$ cat src/rtl/shift595_pkg.sv
// Shared state encoding and sizing helpers for the daisy-chained 74HC595 driver.
package shift595_pkg;

    typedef enum logic [1:0] {
        IDLE     = 2'd0,
        SHIFT_LO = 2'd1,
        SHIFT_HI = 2'd2,
        LATCH    = 2'd3
    } state_t;

    // Phase timer width; CLK_DIV and LATCH_CYCLES must fit below 2**PHASE_CNT_W.
    localparam int unsigned PHASE_CNT_W = 16;

    function automatic int unsigned frame_bits(input int unsigned num_ics);
        return num_ics * 8;
    endfunction

    function automatic int unsigned bit_cnt_width(input int unsigned num_ics);
        return $clog2(frame_bits(num_ics) + 1);
    endfunction

endpackage

$ cat src/rtl/shift595_phase_timer.sv
// Down-counter timing one SCLK half-period or the latch pulse; reloaded on every state entry.
module shift595_phase_timer
    import shift595_pkg::*;
(
    input  logic                   i_clk,
    input  logic                   i_rst,
    input  logic                   i_load,
    input  logic [PHASE_CNT_W-1:0] i_load_value,
    output logic                   o_phase_done
);

    logic [PHASE_CNT_W-1:0] r_count;

    // NOTE: state is updated with non-blocking assignments so every flop samples pre-edge values.
    always_ff @(posedge i_clk) begin
        if (i_rst) begin
            r_count <= '0;
        end else if (i_load) begin
            r_count <= i_load_value;
        end else if (r_count != '0) begin
            r_count <= r_count - PHASE_CNT_W'(1);
        end
    end

    assign o_phase_done = (r_count == '0);

endmodule

$ cat src/rtl/shift_register_595_chain.sv
// Serialises one frame per lane onto daisy-chained 74HC595s sharing SCLK and latch,
// with a one-deep pending slot so a new frame can be queued during a transfer.
module shift_register_595_chain
    import shift595_pkg::*;
#(
    parameter int unsigned NUM_ICS      = 2,
    parameter int unsigned NUM_LANES    = 1,
    parameter int unsigned CLK_DIV      = 1,
    parameter int unsigned LSB_FIRST    = 0,
    parameter int unsigned LATCH_CYCLES = 1
)(
    input  logic                                   clk_i,
    input  logic                                   rst_i,
    input  logic                                   trigger_i,
    input  logic [NUM_LANES*frame_bits(NUM_ICS)-1:0] data_i,
    output logic                                   ready_o,
    output logic                                   busy_o,
    output logic                                   done_o,
    output logic                                   sclk_o,
    output logic [NUM_LANES-1:0]                   data_o,
    output logic                                   latch_o
);

    localparam int unsigned N         = frame_bits(NUM_ICS);
    localparam int unsigned W         = NUM_LANES * N;
    localparam int unsigned BIT_CNT_W = bit_cnt_width(NUM_ICS);

    state_t                 r_state;
    state_t                 w_state_next;
    logic                   r_pend_valid;
    logic [W-1:0]           r_pending;
    logic [BIT_CNT_W-1:0]   r_bit_cnt;
    logic                   r_sclk;
    logic                   r_latch;
    logic                   r_done;

    logic                   w_phase_done;
    logic                   w_timer_load;
    logic [PHASE_CNT_W-1:0] w_timer_value;
    logic                   w_accept;
    logic                   w_frame_boundary;
    logic                   w_start_pend;
    logic                   w_start_new;
    logic                   w_frame_start;
    logic                   w_to_pending;
    logic                   w_bit_advance;
    logic [W-1:0]           w_frame_src;

    // A new frame may begin from IDLE or at the last cycle of LATCH; the pending slot wins.
    assign w_accept         = trigger_i && !r_pend_valid;
    assign w_frame_boundary = (r_state == IDLE) || ((r_state == LATCH) && w_phase_done);
    assign w_start_pend     = w_frame_boundary && r_pend_valid;
    assign w_start_new      = w_frame_boundary && w_accept;
    assign w_frame_start    = w_start_pend || w_start_new;
    assign w_to_pending     = w_accept && !w_frame_boundary;
    assign w_frame_src      = w_start_pend ? r_pending : data_i;
    assign w_bit_advance    = (r_state == SHIFT_HI) && (w_state_next == SHIFT_LO);

    // NOTE: next-state is assigned a default first so no path through the case infers a latch.
    always_comb begin
        w_state_next = r_state;
        case (r_state)
            IDLE: begin
                if (w_frame_start) w_state_next = SHIFT_LO;
            end
            SHIFT_LO: begin
                if (w_phase_done) w_state_next = SHIFT_HI;
            end
            SHIFT_HI: begin
                if (w_phase_done) begin
                    w_state_next = (r_bit_cnt > BIT_CNT_W'(1)) ? SHIFT_LO : LATCH;
                end
            end
            LATCH: begin
                if (w_phase_done) w_state_next = w_frame_start ? SHIFT_LO : IDLE;
            end
            default: w_state_next = IDLE;
        endcase
    end

    assign w_timer_load  = (w_state_next != r_state);
    assign w_timer_value = (w_state_next == LATCH) ? PHASE_CNT_W'(LATCH_CYCLES - 1)
                                                   : PHASE_CNT_W'(CLK_DIV - 1);

    shift595_phase_timer u_phase_timer (
        .i_clk        (clk_i),
        .i_rst        (rst_i),
        .i_load       (w_timer_load),
        .i_load_value (w_timer_value),
        .o_phase_done (w_phase_done)
    );

    always_ff @(posedge clk_i) begin
        if (rst_i) begin
            r_state   <= IDLE;
            r_bit_cnt <= '0;
            r_sclk    <= 1'b0;
            r_latch   <= 1'b0;
            r_done    <= 1'b0;
        end else begin
            r_state <= w_state_next;
            r_sclk  <= (w_state_next == SHIFT_HI);
            r_latch <= (w_state_next == LATCH);
            r_done  <= (r_state == LATCH) && w_phase_done;
            if (w_frame_start) begin
                r_bit_cnt <= BIT_CNT_W'(N);
            end else if ((r_state == SHIFT_HI) && w_phase_done) begin
                r_bit_cnt <= r_bit_cnt - BIT_CNT_W'(1);
            end
        end
    end

    // NOTE: the data buffers are reset too; they are small flop arrays, not RAM, and a known
    // value keeps data_o deterministic after reset.
    always_ff @(posedge clk_i) begin
        if (rst_i) begin
            r_pend_valid <= 1'b0;
            r_pending    <= '0;
        end else if (w_to_pending) begin
            r_pend_valid <= 1'b1;
            r_pending    <= data_i;
        end else if (w_start_pend) begin
            r_pend_valid <= 1'b0;
        end
    end

    function automatic logic head_bit(input logic [N-1:0] v);
        return (LSB_FIRST != 0) ? v[0] : v[N-1];
    endfunction

    function automatic logic [N-1:0] drop_head(input logic [N-1:0] v);
        return (LSB_FIRST != 0) ? (v >> 1) : (v << 1);
    endfunction

    // The first bit goes straight to data_o on the start edge; the buffer keeps the remainder.
    for (genvar l = 0; l < NUM_LANES; l++) begin : g_lane
        logic [N-1:0] w_src_lane;
        logic [N-1:0] r_buf;
        logic         r_bit;

        assign w_src_lane = w_frame_src[l*N +: N];

        always_ff @(posedge clk_i) begin
            if (rst_i) begin
                r_buf <= '0;
                r_bit <= 1'b0;
            end else if (w_frame_start) begin
                r_bit <= head_bit(w_src_lane);
                r_buf <= drop_head(w_src_lane);
            end else if (w_bit_advance) begin
                r_bit <= head_bit(r_buf);
                r_buf <= drop_head(r_buf);
            end
        end

        assign data_o[l] = r_bit;
    end

    assign ready_o = !r_pend_valid;
    assign busy_o  = (r_state != IDLE);
    assign done_o  = r_done;
    assign sclk_o  = r_sclk;
    assign latch_o = r_latch;

endmodule

$ cat config.mk
export PLATFORM = ihp-sg13g2
export DESIGN_NAME = shift_register_595_chain
export DESIGN_NICKNAME = d
export VERILOG_FILES = /design/src/rtl/shift595_pkg.sv /design/src/rtl/shift595_phase_timer.sv /design/src/rtl/shift_register_595_chain.sv
export SDC_FILE = /design/constraint.sdc
export NUM_CORES = 1
export LEC_CHECK = 0
export BUFFER_PORTS_ARGS = -buffer_cell sg13g2_buf_2
export CORE_ASPECT_RATIO = 0.7
export CORE_MARGIN = 17
export CORE_UTILIZATION = 30
export DETAILED_ROUTE_END_ITERATION = 8
export SETUP_SLACK_MARGIN = 0.1
export SLEW_MARGIN = 20
export SYNTH_ARGS = -nofsm -noshare
export SYNTH_HDL_FRONTEND = slang
export SYNTH_SLANG_ARGS = --single-unit
export TNS_END_PERCENT = 30
$ cat constraint.sdc
create_clock -name clk_i -period 1.6 [get_ports clk_i]
set_clock_uncertainty 0.15 [all_clocks]
set_input_delay 0.32 -clock clk_i [delete_from_list [all_inputs] [get_ports clk_i]]
set_output_delay 0.32 -clock clk_i [all_outputs]
set_load 0.1 [all_outputs]
# Word level (Yosys, flattened, before mapping)
# Cells that the tools add are included.
[word_totals]
reg_bits = 59
input_bits = 19
[op_classes]
n_addsub = 2
order_cmp = 1
n_eq_ne = 7
mux = 16
n_reduce_logical = 20
[op_table]
columns = ["op", "count"]
rows = [
  ["2-to-1 mux 16 bit", 3],
  ["logical NOT 16 bit", 1],
  ["nonzero test 16 bit", 1],
  ["subtractor 16 x 1 -> 16 bit, second input constant", 1],
  ["2-to-1 mux 2 bit", 5],
  ["2-to-1 mux 5 bit", 2],
  ["== test 2 bit, second input constant", 4],
  ["one-hot mux 2 bit (4 select lines)", 1],
  ["nonzero test 2 bit", 4],
  ["logical AND 1 bit", 7],
  ["greater-than comparator 5 x 1 -> 1 bit, second input constant", 1],
  ["2-to-1 mux 1 bit", 5],
  ["subtractor 5 x 1 -> 5 bit, second input constant", 1],
  ["== test 2 x 1 -> 1 bit, second input constant", 2],
  ["OR reduction 2 bit", 2],
  ["logical NOT 1 bit", 2],
  ["logical NOT 2 bit", 1],
  ["logical OR 1 bit", 2],
  ["inequality test 2 bit", 1],
]

# Logic depth before layout (Yosys ltp)
# Gate-level depths: netlist of the first run.
[depth]
word_depth = 12
mapped_depth = 9
depth_no_buf = 5

# Hierarchy
# Synthesis of the first run repeated with hierarchy kept, for this count alone.
[unflattened]
cells_unflattened = 373
hier_area_um2 = 5907.5
[by_module_without_submodules]
columns = ["mod", "n_inst", "cells_per_inst", "area_each_um2"]
rows = [
  ["shift_register_595_chain", 1, 272, 4285.6],
  ["shift595_phase_timer", 1, 101, 1621.9],
]

# Least setup slack after synthesis of the first run
# OpenSTA, ideal clock, no wires.
[synth_path]
path_kind = "reg2reg"
startpoint = "register u_phase_timer.r_count[2]"
endpoint = "register g_lane[0].r_buf[6]"
arrival_ns = 1.225
setup_slack_ns = 0.087
path_stages_with_launch = 7
path_buffers = 1
synth_period_minus_slack_ns = 1.513
path_cell_list = "dfrbpq_1 -> or4_1 -> or4_1 -> nor2_2 -> a21oi_2 -> buf_4 -> a221oi_1"
[synth_via]
elab_chain_len = 11
word_cells_on_any_way = 17
[synth_rtl]
columns = ["item", "line", "text"]
rows = [
  ["start: declaration", "shift595_phase_timer.sv:12", "logic [PHASE_CNT_W-1:0] r_count;"],
  ["start signal: assignment", "shift595_phase_timer.sv:19", "r_count <= i_load_value;"],
  ["start signal: assignment", "shift595_phase_timer.sv:21", "r_count <= r_count - PHASE_CNT_W'(1);"],
  ["logical NOT 16 bit (*)", "shift595_phase_timer.sv:25", "assign o_phase_done = (r_count == '0);"],
  ["logical AND 1 bit", "shift_register_595_chain.sv:51", "assign w_frame_boundary = (r_state == IDLE) || ((r_state == LATCH) && w_phase_done);"],
  ["logical OR 1 bit", "shift_register_595_chain.sv:51", ""],
  ["logical AND 1 bit, on equally long branches", "shift_register_595_chain.sv:52, shift_register_595_chain.sv:53", ""],
  ["logical OR 1 bit", "shift_register_595_chain.sv:54", "assign w_frame_start = w_start_pend || w_start_new;"],
  ["2-to-1 mux 1 bit", "shift_register_595_chain.sv:75", "if (w_phase_done) w_state_next = w_frame_start ? SHIFT_LO : IDLE;"],
  ["2-to-1 mux 2 bit", "shift_register_595_chain.sv:75", ""],
  ["one-hot mux 2 bit (4 select lines)", "shift_register_595_chain.sv:62", "case (r_state)"],
  ["== test 2 x 1 -> 1 bit", "shift_register_595_chain.sv:57", "assign w_bit_advance = (r_state == SHIFT_HI) && (w_state_next == SHIFT_LO);"],
  ["logical AND 1 bit", "shift_register_595_chain.sv:57", ""],
  ["nonzero test 2 bit (no line)", "n/a", ""],
  ["end signal: assignment", "shift_register_595_chain.sv:149", "r_buf <= drop_head(w_src_lane);"],
  ["end signal: assignment", "shift_register_595_chain.sv:152", "r_buf <= drop_head(r_buf);"],
  ["end: declaration", "shift_register_595_chain.sv:138", "logic [N-1:0] r_buf;"],
]
# Every way passes the cells marked *; elsewhere a longest branch is shown, timed or not.
# A chain may end at the register's enable or synchronous reset.

# Worst setup path after layout of the first run
[layout_path]
startpoint = "register u_phase_timer.r_count[12]"
endpoint = "register r_bit_cnt[0]"
[layout_via]
elab_chain_len = 6
word_cells_on_any_way = 8
[layout_rtl]
columns = ["item", "line", "text"]
rows = [
  ["logical NOT 16 bit (*)", "shift595_phase_timer.sv:25", ""],
  ["logical AND 1 bit", "shift_register_595_chain.sv:51", ""],
  ["logical OR 1 bit", "shift_register_595_chain.sv:51", ""],
  ["logical AND 1 bit, on equally long branches", "shift_register_595_chain.sv:52, shift_register_595_chain.sv:53", ""],
  ["logical OR 1 bit", "shift_register_595_chain.sv:54", ""],
  ["OR reduction 2 bit (no line)", "n/a", ""],
  ["end signal: assignment", "shift_register_595_chain.sv:106", "r_bit_cnt <= BIT_CNT_W'(N);"],
  ["end signal: assignment", "shift_register_595_chain.sv:108", "r_bit_cnt <= r_bit_cnt - BIT_CNT_W'(1);"],
  ["end: declaration", "shift_register_595_chain.sv:32", "logic [BIT_CNT_W-1:0] r_bit_cnt;"],
]
# Marks and branches as above.

==> results of run 1 <==
-- what timing repair did --
item / 4_1_cts / 5_1_grt
endpoints found under the hold margin: 0 / 0
pin swaps: 13 / 45
endpoints found under the setup margin: 46 / 52
setup buffers: 21 / 9
resized for setup: 14 / 35
-- cell usage in the layout, fill, tap and decap left out, drive strengths merged --
cell type and instances:
or3 2, a21oi 19, or2 9, xor2 2, a22oi 4, tiehi 59
nand2b 4, nand4 3, and2 2, nor2b 35, xnor2 5, a21o 1
buf 116, dfrbpq 59, mux2 17, nor4 10, a221oi 17, o21ai 43
inv 30, nor2 23, nand2 50, or4 7, nand3 4, nor3 10
-- cell usage after synthesis --
master | n | area share [%]
or3_2 | 1 | 0.24
a21oi_1 | 18 | 2.7
tiehi | 1 | 0.12
a221oi_1 | 17 | 4.1
or3_1 | 1 | 0.21
a21o_1 | 1 | 0.21
o21ai_1 | 43 | 6.5
nor3_2 | 1 | 0.27
xor2_1 | 2 | 0.49
xnor2_1 | 5 | 1.2
nor2_1 | 22 | 2.7
nand4_1 | 3 | 0.55
nor4_1 | 7 | 1.3
a21oi_2 | 1 | 0.24
or2_1 | 7 | 1.1
nand3_1 | 4 | 0.61
buf_1 | 21 | 2.6
or4_1 | 7 | 1.7
nand2_1 | 50 | 6.1
nor4_2 | 3 | 1.1
dfrbpq_1 | 59 | 48
inv_1 | 25 | 2.3
and2_1 | 2 | 0.30
nand2b_1 | 4 | 0.61
buf_2 | 4 | 0.61
or2_2 | 2 | 0.37
mux2_1 | 16 | 4.9
nor3_1 | 9 | 1.4
mux2_2 | 1 | 0.33
nor2b_1 | 35 | 5.3
buf_4 | 2 | 0.49
nor2_2 | 1 | 0.18
a22oi_1 | 4 | 0.73
-- worst paths after layout --
check / startpoint / to / slack, ns
setup / recovery: u_phase_timer.r_count[12] / r_bit_cnt[0] / 0.07
hold / removal: u_phase_timer.r_count[0] / u_phase_timer.r_count[0] / 0.14
setup reg to reg: u_phase_timer.r_count[12] / r_bit_cnt[0] / 0.07
hold reg to reg: u_phase_timer.r_count[0] / u_phase_timer.r_count[0] / 0.14
-- power groups by stage --
stage | Clock, W | Sequential (W) | Combinational [W]
2_1_floorplan | 0 | 0.00230 | 0.000469
3_3_place_gp | 0 | 0.00229 | 0.000659
3_5_place_dp | 0 | 0.00229 | 0.000667
4_1_cts | 0.00210 | 0.00228 | 0.000712
5_1_grt | 0.00217 | 0.00229 | 0.000858
6_report | 0.00206 | 0.00228 | 0.000783
-- layout make-up --
| cell class | count | area [µm²] |
|---|---|---|
| Fill cell | 1181 | 11100 |
| Sequential cell | 59 | 2900 |
| Tie cell | 59 | 428 |
| Clock buffer | 17 | 749 |
| Clock inverter | 5 | 27.2 |
| Timing Repair Buffer | 99 | 969 |
| Inverter | 25 | 136 |
| Multi-Input combinational cell | 267 | 2780 |
-- flip-flops by register name, summed over array words and instances, names as in the netlist --
signal / flops
data_o: 1
u_phase_timer.r_count: 16
r_pend_valid: 1
r_pending: 16
latch_o: 1
done_o: 1
g_lane.r_buf: 15
r_bit_cnt: 5
sclk_o: 1
r_state: 2
-- stage by stage --
step                      total power [W]  worst slack, ns
after global routing              0.00532          -0.0155
after global placement            0.00295           0.0489
after CTS                         0.00509           0.0629
final                             0.00512           0.0677
after floorplan                   0.00277           0.0883
after detailed placement          0.00296           0.0389
-- cells by family after synthesis --
family / after synthesis
xor gates and xnor gates: 7
buffers and inverters: 52
AOI/OAI and AO/OA: 84
and+or+nand+nor: 159
other: 1
muxes: 17
DFF: 59
-- critical path, stage by stage, from the launching register on --
cell and delay [ns]:
dfrbpq_2 0.18, or4_1 0.26, buf_1 0.10, nor4_2 0.13
buf_1 0.10, buf_1 0.06, buf_1 0.07, buf_1 0.06
buf_2 0.07, a21oi_2 0.05, o21ai_1 0.10, a21oi_1 0.08
-- per-layer routing --
metal	up-vias	GRT usage (%)	wire (µm)
Metal2	1325	11.4	5620
Metal3	63	9.20	5380
Metal1	1592	-	-
Metal4	0	0	302
Metal5	-	0	0
==> results_dict.tcl, run 1 <==
set metrics [dict create \
    status "finished with violations" \
    violations "max-fanout violations" \
    rows 30 \
    clkSinkCount 59 \
    finalSetupTns_ns 0 \
    hold_slack_ns 0.141 \
    grt_first_pass_wirelength_um 18300 \
    yosysWarnings 1 \
    die_w_um 202 \
    wl_per_cell_um 21.3 \
    start_util_pct 31.3 \
    clk_latency_ns 0.30 \
    path_class "reg2reg" \
    crit_fanout 4 \
    worstMarginPinSlew_ns 0.265 \
    yosysSeqAreaShare_pct 48.5 \
    clk_pin_slew_worst_paths_ns 0.03 \
    worst_hold_path.num_cells 1 \
    ant_nets 0 \
    first_pass_iters 4 \
    final_layout_size_suffix_gt1_share_pct 17.9 \
    ios 25 \
    drc 0 \
    synth_cell_type_count 33 \
    hold_buffers 0 \
    worst_r2r_path_depth 11 \
    final_util_pct 42.0 \
    setup_viol 0 \
    rsz0062_at_grt "true" \
    portBuffers 24 \
    intPower_w 0.00407 \
    die_area_um2 30800 \
    cp.arrival_ns 1.55 \
    p_clk_share_pct 40.2 \
    vdd_drop_max_v 0.00668 \
    synth_seq_cells 59 \
    finalCritPeriodShare_pct 95.8 \
    synth_comb_area_leader "simple AND/OR/NAND/NOR gates" \
    placed_cell_area_um2 6750 \
    setup.worst_path.start_class "flip-flop" \
    syn_area_um2 5960 \
    worstPathRequired_ns 1.62 \
    dp_hpwl_um 8270 \
    avgSynthCellArea_um2 15.7 \
    hp-class "reg2reg" \
    fin_cells 531 \
    gp_congestion 0.458 \
    combinationalPowerShare_pct 15.3 \
    htreeDepth 4 \
    dp_cells 479 \
    fmax_mhz 653 \
    via_per_inst 5.61 \
    drv_fanout 1 \
    hold_viol_final 0 \
    synth_simple_gate_area_share_pct 24.0 \
    grt_max_degree 17 \
    seq_power_share_pct 44.5 \
    netSwitchingPower_w 0.00105 \
    grt_overflow_total 0 \
    cts_tree "done" \
    layout-area-overhead-vs-synth_pct 34.1 \
    powerDensity_nw_per_um2 641 \
    ctsRootBufferMaster "buf_8" \
    antenna_found_initial 0 \
    clk_path_buf_depth 2 \
    grt_pass1_vias 3145 \
    cts_made_buffers 17 \
    drt_iter0_markers 264 \
    maxSlewViolCount 0 \
    end_kind "flip-flop" \
    synth_compound_area_share_pct 14.6 \
    fin_area_um2 8000 \
    coreArea_um2 19100 \
    synth-xor-area-share_pct 1.70 \
    vias 2980 \
    tap_cells 0 \
    drv_cap 0 \
    synthMuxAreaShare_pct 5.20 \
    grt_usage_pct 5.10 \
    p_sw_share_pct 20.5 \
    power.leakage_nw 740 \
    nets 547 \
    relSlewSlack_pct 89.4 \
    die_y_um 152 \
    min_period_ns 1.53 \
    wl_um 11300 \
    synth_cells 379 \
    antenna_cells 0 \
]
Power figures use the tool's default switching activity.
==> inputs of run 2 (changes only) <==
- MAX_ROUTING_LAYER: default -> Metal4
==> run 2 against run 1 <==
- the flow still finishes with violations (max-fanout violations)
- clock power about the same
- register-to-register slack about the same
- global-route usage increased by 2.0 points
- clock-buffer cell count unchanged
- routed wire length increased by 1.5%
- critical path type unchanged
- largest cell class unchanged
- highest routed layer unchanged
==> results_dict.tcl, run 2 (synthesized netlist as in run 1, its figures left out) <==
set metrics [dict create \
    status "finished with violations" \
    violations "max-fanout violations" \
    grt_overflow_total 0 \
    clk_path_buf_depth 2 \
    antenna_found_initial 0 \
    rsz0062_at_grt "true" \
    path_class "reg2reg" \
    nets 547 \
    drv_fanout 1 \
    end_kind "flip-flop" \
    worst_hold_path.num_cells 3 \
    worstReg2RegEnd "r_bit_cnt[0]" \
    top_regs "r_pending (16), u_phase_timer.r_count (16), g_lane.r_buf (15)" \
    worstPathRequired_ns 1.62 \
    drv_cap 0 \
    min_to "r_pending[3]" \
    ios 25 \
    drc 0 \
    crit_fanout 4 \
    final_layout_size_suffix_gt1_share_pct 20.7 \
    worst_r2r_path_depth 11 \
    die_w_um 202 \
    die_area_um2 30800 \
    start_util_pct 31.3 \
    r2r-start "u_phase_timer.r_count[12]" \
    crit_buf_inv 6 \
    layout-area-overhead-vs-synth_pct 36.4 \
    final_common_cell "tiehi" \
    setup.worst_path.start_class "flip-flop" \
    gp_congestion 0.565 \
    portBuffers 24 \
    worstHoldStart "data_i[3]" \
    cp.arrival_ns 1.57 \
    via_per_inst 5.64 \
    htreeDepth 4 \
    tap_cells 0 \
    grt_pass1_vias 3167 \
    coreArea_um2 19100 \
    antenna_cells 0 \
    ant_nets 0 \
    vias 2995 \
    hp-class "in2reg" \
    power.leakage_nw 735 \
    min_period_ns 1.55 \
    final_util_pct 42.7 \
    drt_iter0_markers 235 \
    relSlewSlack_pct 88.2 \
    wl_per_cell_um 21.6 \
    clkSinkCount 59 \
    final_cell_mix "59 x tiehi, 51 x dfrbpq_1, 49 x nand2_1, 49 x buf_1, 43 x o21ai_1" \
    powerDensity_nw_per_um2 634 \
    grt_max_degree 17 \
    clk_pin_slew_worst_paths_ns 0.03 \
    slowest_stage "or4_1" \
    vdd_drop_max_v 0.00669 \
    clk_latency_ns 0.30 \
    cts_made_buffers 17 \
    place_worst_setup_slack_ns 0.0389 \
    worst_path_largest_cell_delay_ns 0.26 \
    grt_first_pass_wirelength_um 18300 \
    hold_buffers 0 \
    ctsRootBufferMaster "buf_8" \
    die_y_um 152 \
    finalCritPeriodShare_pct 96.6 \
    first_pass_iters 4 \
    timing.final.ws_setup_ns 0.0541 \
    cts_tree "done" \
    ff2ff_setup_slack_ns 0.05 \
    dp_hpwl_um 8270 \
    maxSlewViolCount 0 \
    filler_cell_count 1160 \
    setup_viol 0 \
    wl_um 11500 \
    rows 30 \
    worstMarginPinSlew_ns 0.295 \
    grt_usage_pct 7.09 \
    fmax_mhz 647 \
    crit_top_cell "buf_1" \
    path_delay_family "buffers and inverters" \
    worstPathCellList "or4_1 > buf_1 > nor4_2 > buf_1 > buf_1 > buf_1 > buf_1 > buf_2 > a21oi_2 > o21ai_1 > a21oi_1" \
    hold_viol_final 0 \
]
run 2: stage by stage:
stage               instances  instance area, µm²  total power, W  setup TNS (ns)  hold WS (ns)
floorplan                 437                6410         0.00277               0         0.113
global placement          479                6750         0.00295               0         0.137
detailed placement        479                6750         0.00296               0         0.143
CTS                       522                7760         0.00509               0         0.125
global route              531                8130         0.00535        -0.00970         0.132
finish                    531                8130         0.00515               0         0.145
run 2: how the worst max path moves through the flow:
stage / from / to / slack, ns / depth (start not counted)
after CTS: r_state[0] / busy_o / 0.06 / 4
after global placement: trigger_i / data_o / 0.05 / 7
after detailed placement: u_phase_timer.r_count[3] / u_phase_timer.r_count[4] / 0.04 / 6
after global routing: u_phase_timer.r_count[12] / r_bit_cnt[0] / -0.01 / 11
after floorplan: u_phase_timer.r_count[10] / g_lane[0].r_buf[6] / 0.09 / 7
final: u_phase_timer.r_count[12] / r_bit_cnt[0] / 0.05 / 11
run 2: repair_timing:
item                                    4_1_cts  5_1_grt
pin swaps                                    13       55
hold endpoints to repair                      0        0
cloned                                        0        0
gates resized for setup                      14       54
endpoints found under the setup margin       46       52
setup buffers                                21        9
run 2: worst min-delay path, stage by stage:
cell and delay [ns]:
buf_2 0.06, nor2b_1 0.07, mux2_1 0.11
run 2: where the power goes:
group	switching, W	internal (W)
combinational	0.000437	0.000379
clock	0.000556	0.00150
sequential	0.0000635	0.00222
run 2: layer usage:
metal / share of wire [%] / GRT usage, % / wire (µm) / vias up
Metal5: 0 / - / 0 / -
Metal4: 2.2 / 0 / 257 / 0
Metal1: - / - / - / 1592
Metal2: 51 / 11.4 / 5810 / 1341
Metal3: 47 / 9.21 / 5390 / 62
run 2: final cells by class:
| type | instances | area, µm² | area share, % |
|---|---|---|---|
| clock inverters | 5 | 27.2 | 0.335 |
| inverters | 25 | 136 | 1.67 |
| multi-input cells | 267 | 2860 | 35.2 |
| repair buffers | 99 | 1020 | 12.6 |
| flip-flops and latches | 59 | 2900 | 35.7 |
| clock buffers | 17 | 749 | 9.22 |
| tie cells | 59 | 428 | 5.27 |
==> inputs of run 3 (changes only) <==
- CTS_CLUSTER_DIAMETER: default -> 120
- GPL_TIMING_DRIVEN: default -> 0
==> run 3 against run 2 <==
- the flow finishes with violations (max-fanout violations, negative setup slack)
- sequential share of layout area shrank 0.67 points
- first-iteration DRC count decreased by 6.0%
- final cell count rose by 2.8%
- non-clock buffer count up 15
- register-to-register slack got worse by 0.14 ns
- largest cell class unchanged
==> results_dict.tcl, run 3 (synthesized netlist as in run 1, its figures left out) <==
set metrics [dict create \
    worstPathCellList "or4_1 > buf_8 > or4_1 > nor2_2 > buf_1 > buf_1 > buf_1 > buf_1 > buf_1 > buf_2 > buf_8 > nand2_2 > a21oi_2" \
    grt_first_pass_wirelength_um 20100 \
    antenna_found_initial 0 \
    vias 3126 \
    clk_pin_slew_worst_paths_ns 0.03 \
    finalSetupTns_ns -1.35 \
    clkSinkCount 59 \
    crit_fanout 3 \
    r2r-start "u_phase_timer.r_count[13]" \
    cts_made_buffers 17 \
    rsz0062_at_grt "true" \
    top_regs "r_pending (16), u_phase_timer.r_count (16), g_lane.r_buf (15)" \
    cp.arrival_ns 1.71 \
    ios 25 \
    timing.final.ws_setup_ns -0.0879 \
    drv_cap 0 \
    clk_path_buf_depth 2 \
    powerDensity_nw_per_um2 629 \
    hold_buffers 0 \
    drv_fanout 1 \
    wl_um 13000 \
    setup_viol 43 \
    htreeDepth 4 \
    layout-area-overhead-vs-synth_pct 38.8 \
    drc 0 \
    worst_path_largest_cell_delay_ns 0.24 \
    rows 30 \
    grt_overflow_total 0 \
    grt_max_degree 17 \
    setup.worst_path.start_class "flip-flop" \
    ctsRootBufferMaster "buf_8" \
    coreArea_um2 19100 \
    worstHoldStart "u_phase_timer.r_count[0]" \
    final_cell_mix "59 x buf_1, 59 x tiehi, 53 x dfrbpq_1" \
    grt_usage_pct 7.90 \
    clk_latency_ns 0.29 \
    first_pass_iters 4 \
    status "finished with violations" \
    ant_nets 0 \
    hp-class "reg2reg" \
    worstMarginPinSlew_ns 0.325 \
    fmax_mhz 592 \
    path_class "reg2reg" \
    total_power_w 0.00521 \
    antenna_cells 0 \
    vdd_drop_max_v 0.0124 \
    worstPathRequired_ns 1.62 \
    slowest_stage "or4_1" \
    die_w_um 202 \
    finalCritPeriodShare_pct 105 \
    power.leakage_nw 729 \
    die_area_um2 30800 \
    crit_path_start "u_phase_timer.r_count[13]" \
    nets 562 \
    hold_viol_final 0 \
    crit_top_cell "buf_1" \
    min_period_ns 1.69 \
    final_layout_size_suffix_gt1_share_pct 19.4 \
    end_kind "flip-flop" \
    portBuffers 22 \
    die_y_um 152 \
    tap_cells 0 \
    start_util_pct 31.3 \
    via_per_inst 5.73 \
    gp_congestion 0.569 \
    dp_hpwl_um 9020 \
    relSlewSlack_pct 87.0 \
    wl_per_cell_um 23.7 \
    drt_iter0_markers 221 \
    cts_tree "done" \
    violations "max-fanout violations, negative setup slack" \
    grt_pass1_vias 3362 \
    maxSlewViolCount 0 \
]
==> run 3: report_power, final <==
group	switching, W	internal [W]	total [W]
Clock	0.000571	0.00150	0.00207
Combinational	0.000469	0.000394	0.000864
Sequential	0.0000563	0.00221	0.00227
==> run 3: per-layer routing <==
metal	vias up	track usage [%]	wire (µm)
Metal5	-	-	0
Metal2	1438	12.3	6230
Metal3	70	10.5	6390
Metal4	0	0	325
Metal1	1618	-	-
==> run 3: through the flow <==
stage                     std cells  hold slack, ns  setup slack [ns]  util [%]  instance area, µm²
after CTS                       532           0.125           -0.0325      42.2                8050
after global placement          459           0.136            -0.253      34.7                6610
final                           546           0.126           -0.0879      43.4                8280
after detailed placement        481           0.140            -0.480      35.5                6770
after global routing            546           0.134            -0.169      43.4                8280
after floorplan                 437           0.113            0.0883         -                6410
==> run 3: area by class of cell <==
type	count	area [µm²]
Buffer	27	287
Clock buffer	17	749
Tie cell	59	428
Timing Repair Buffer	87	933
Sequential cell	59	2900
Clock inverter	5	27.2
Fill cell	1153	10800
Multi-Input combinational cell	267	2810
Inverter	25	136
==> run 3: worst max-delay path: cells and delay by family (launching register included) <==
kind                   cells  cell delay [ns]
and+or+nand+nor            4             0.60
buffers and inverters      8             0.56
DFF                        1             0.18
AOI/OAI and AO/OA          1             0.06
==> run 3: timing repair <==
action | 4_1_cts | 5_1_grt
setup buffers | 29 | 14
gates resized for setup | 52 | 24
pin swaps | 33 | 20
endpoints found under the setup margin | 57 | 56
==> run 3: final timing paths <==
check	cells past startpoint	to	slack, ns
worst min register to register	1	u_phase_timer.r_count[0]	0.13
worst min-delay path	1	u_phase_timer.r_count[0]	0.13
worst max register to register	13	latch_o	-0.09
worst max-delay path	13	latch_o	-0.09
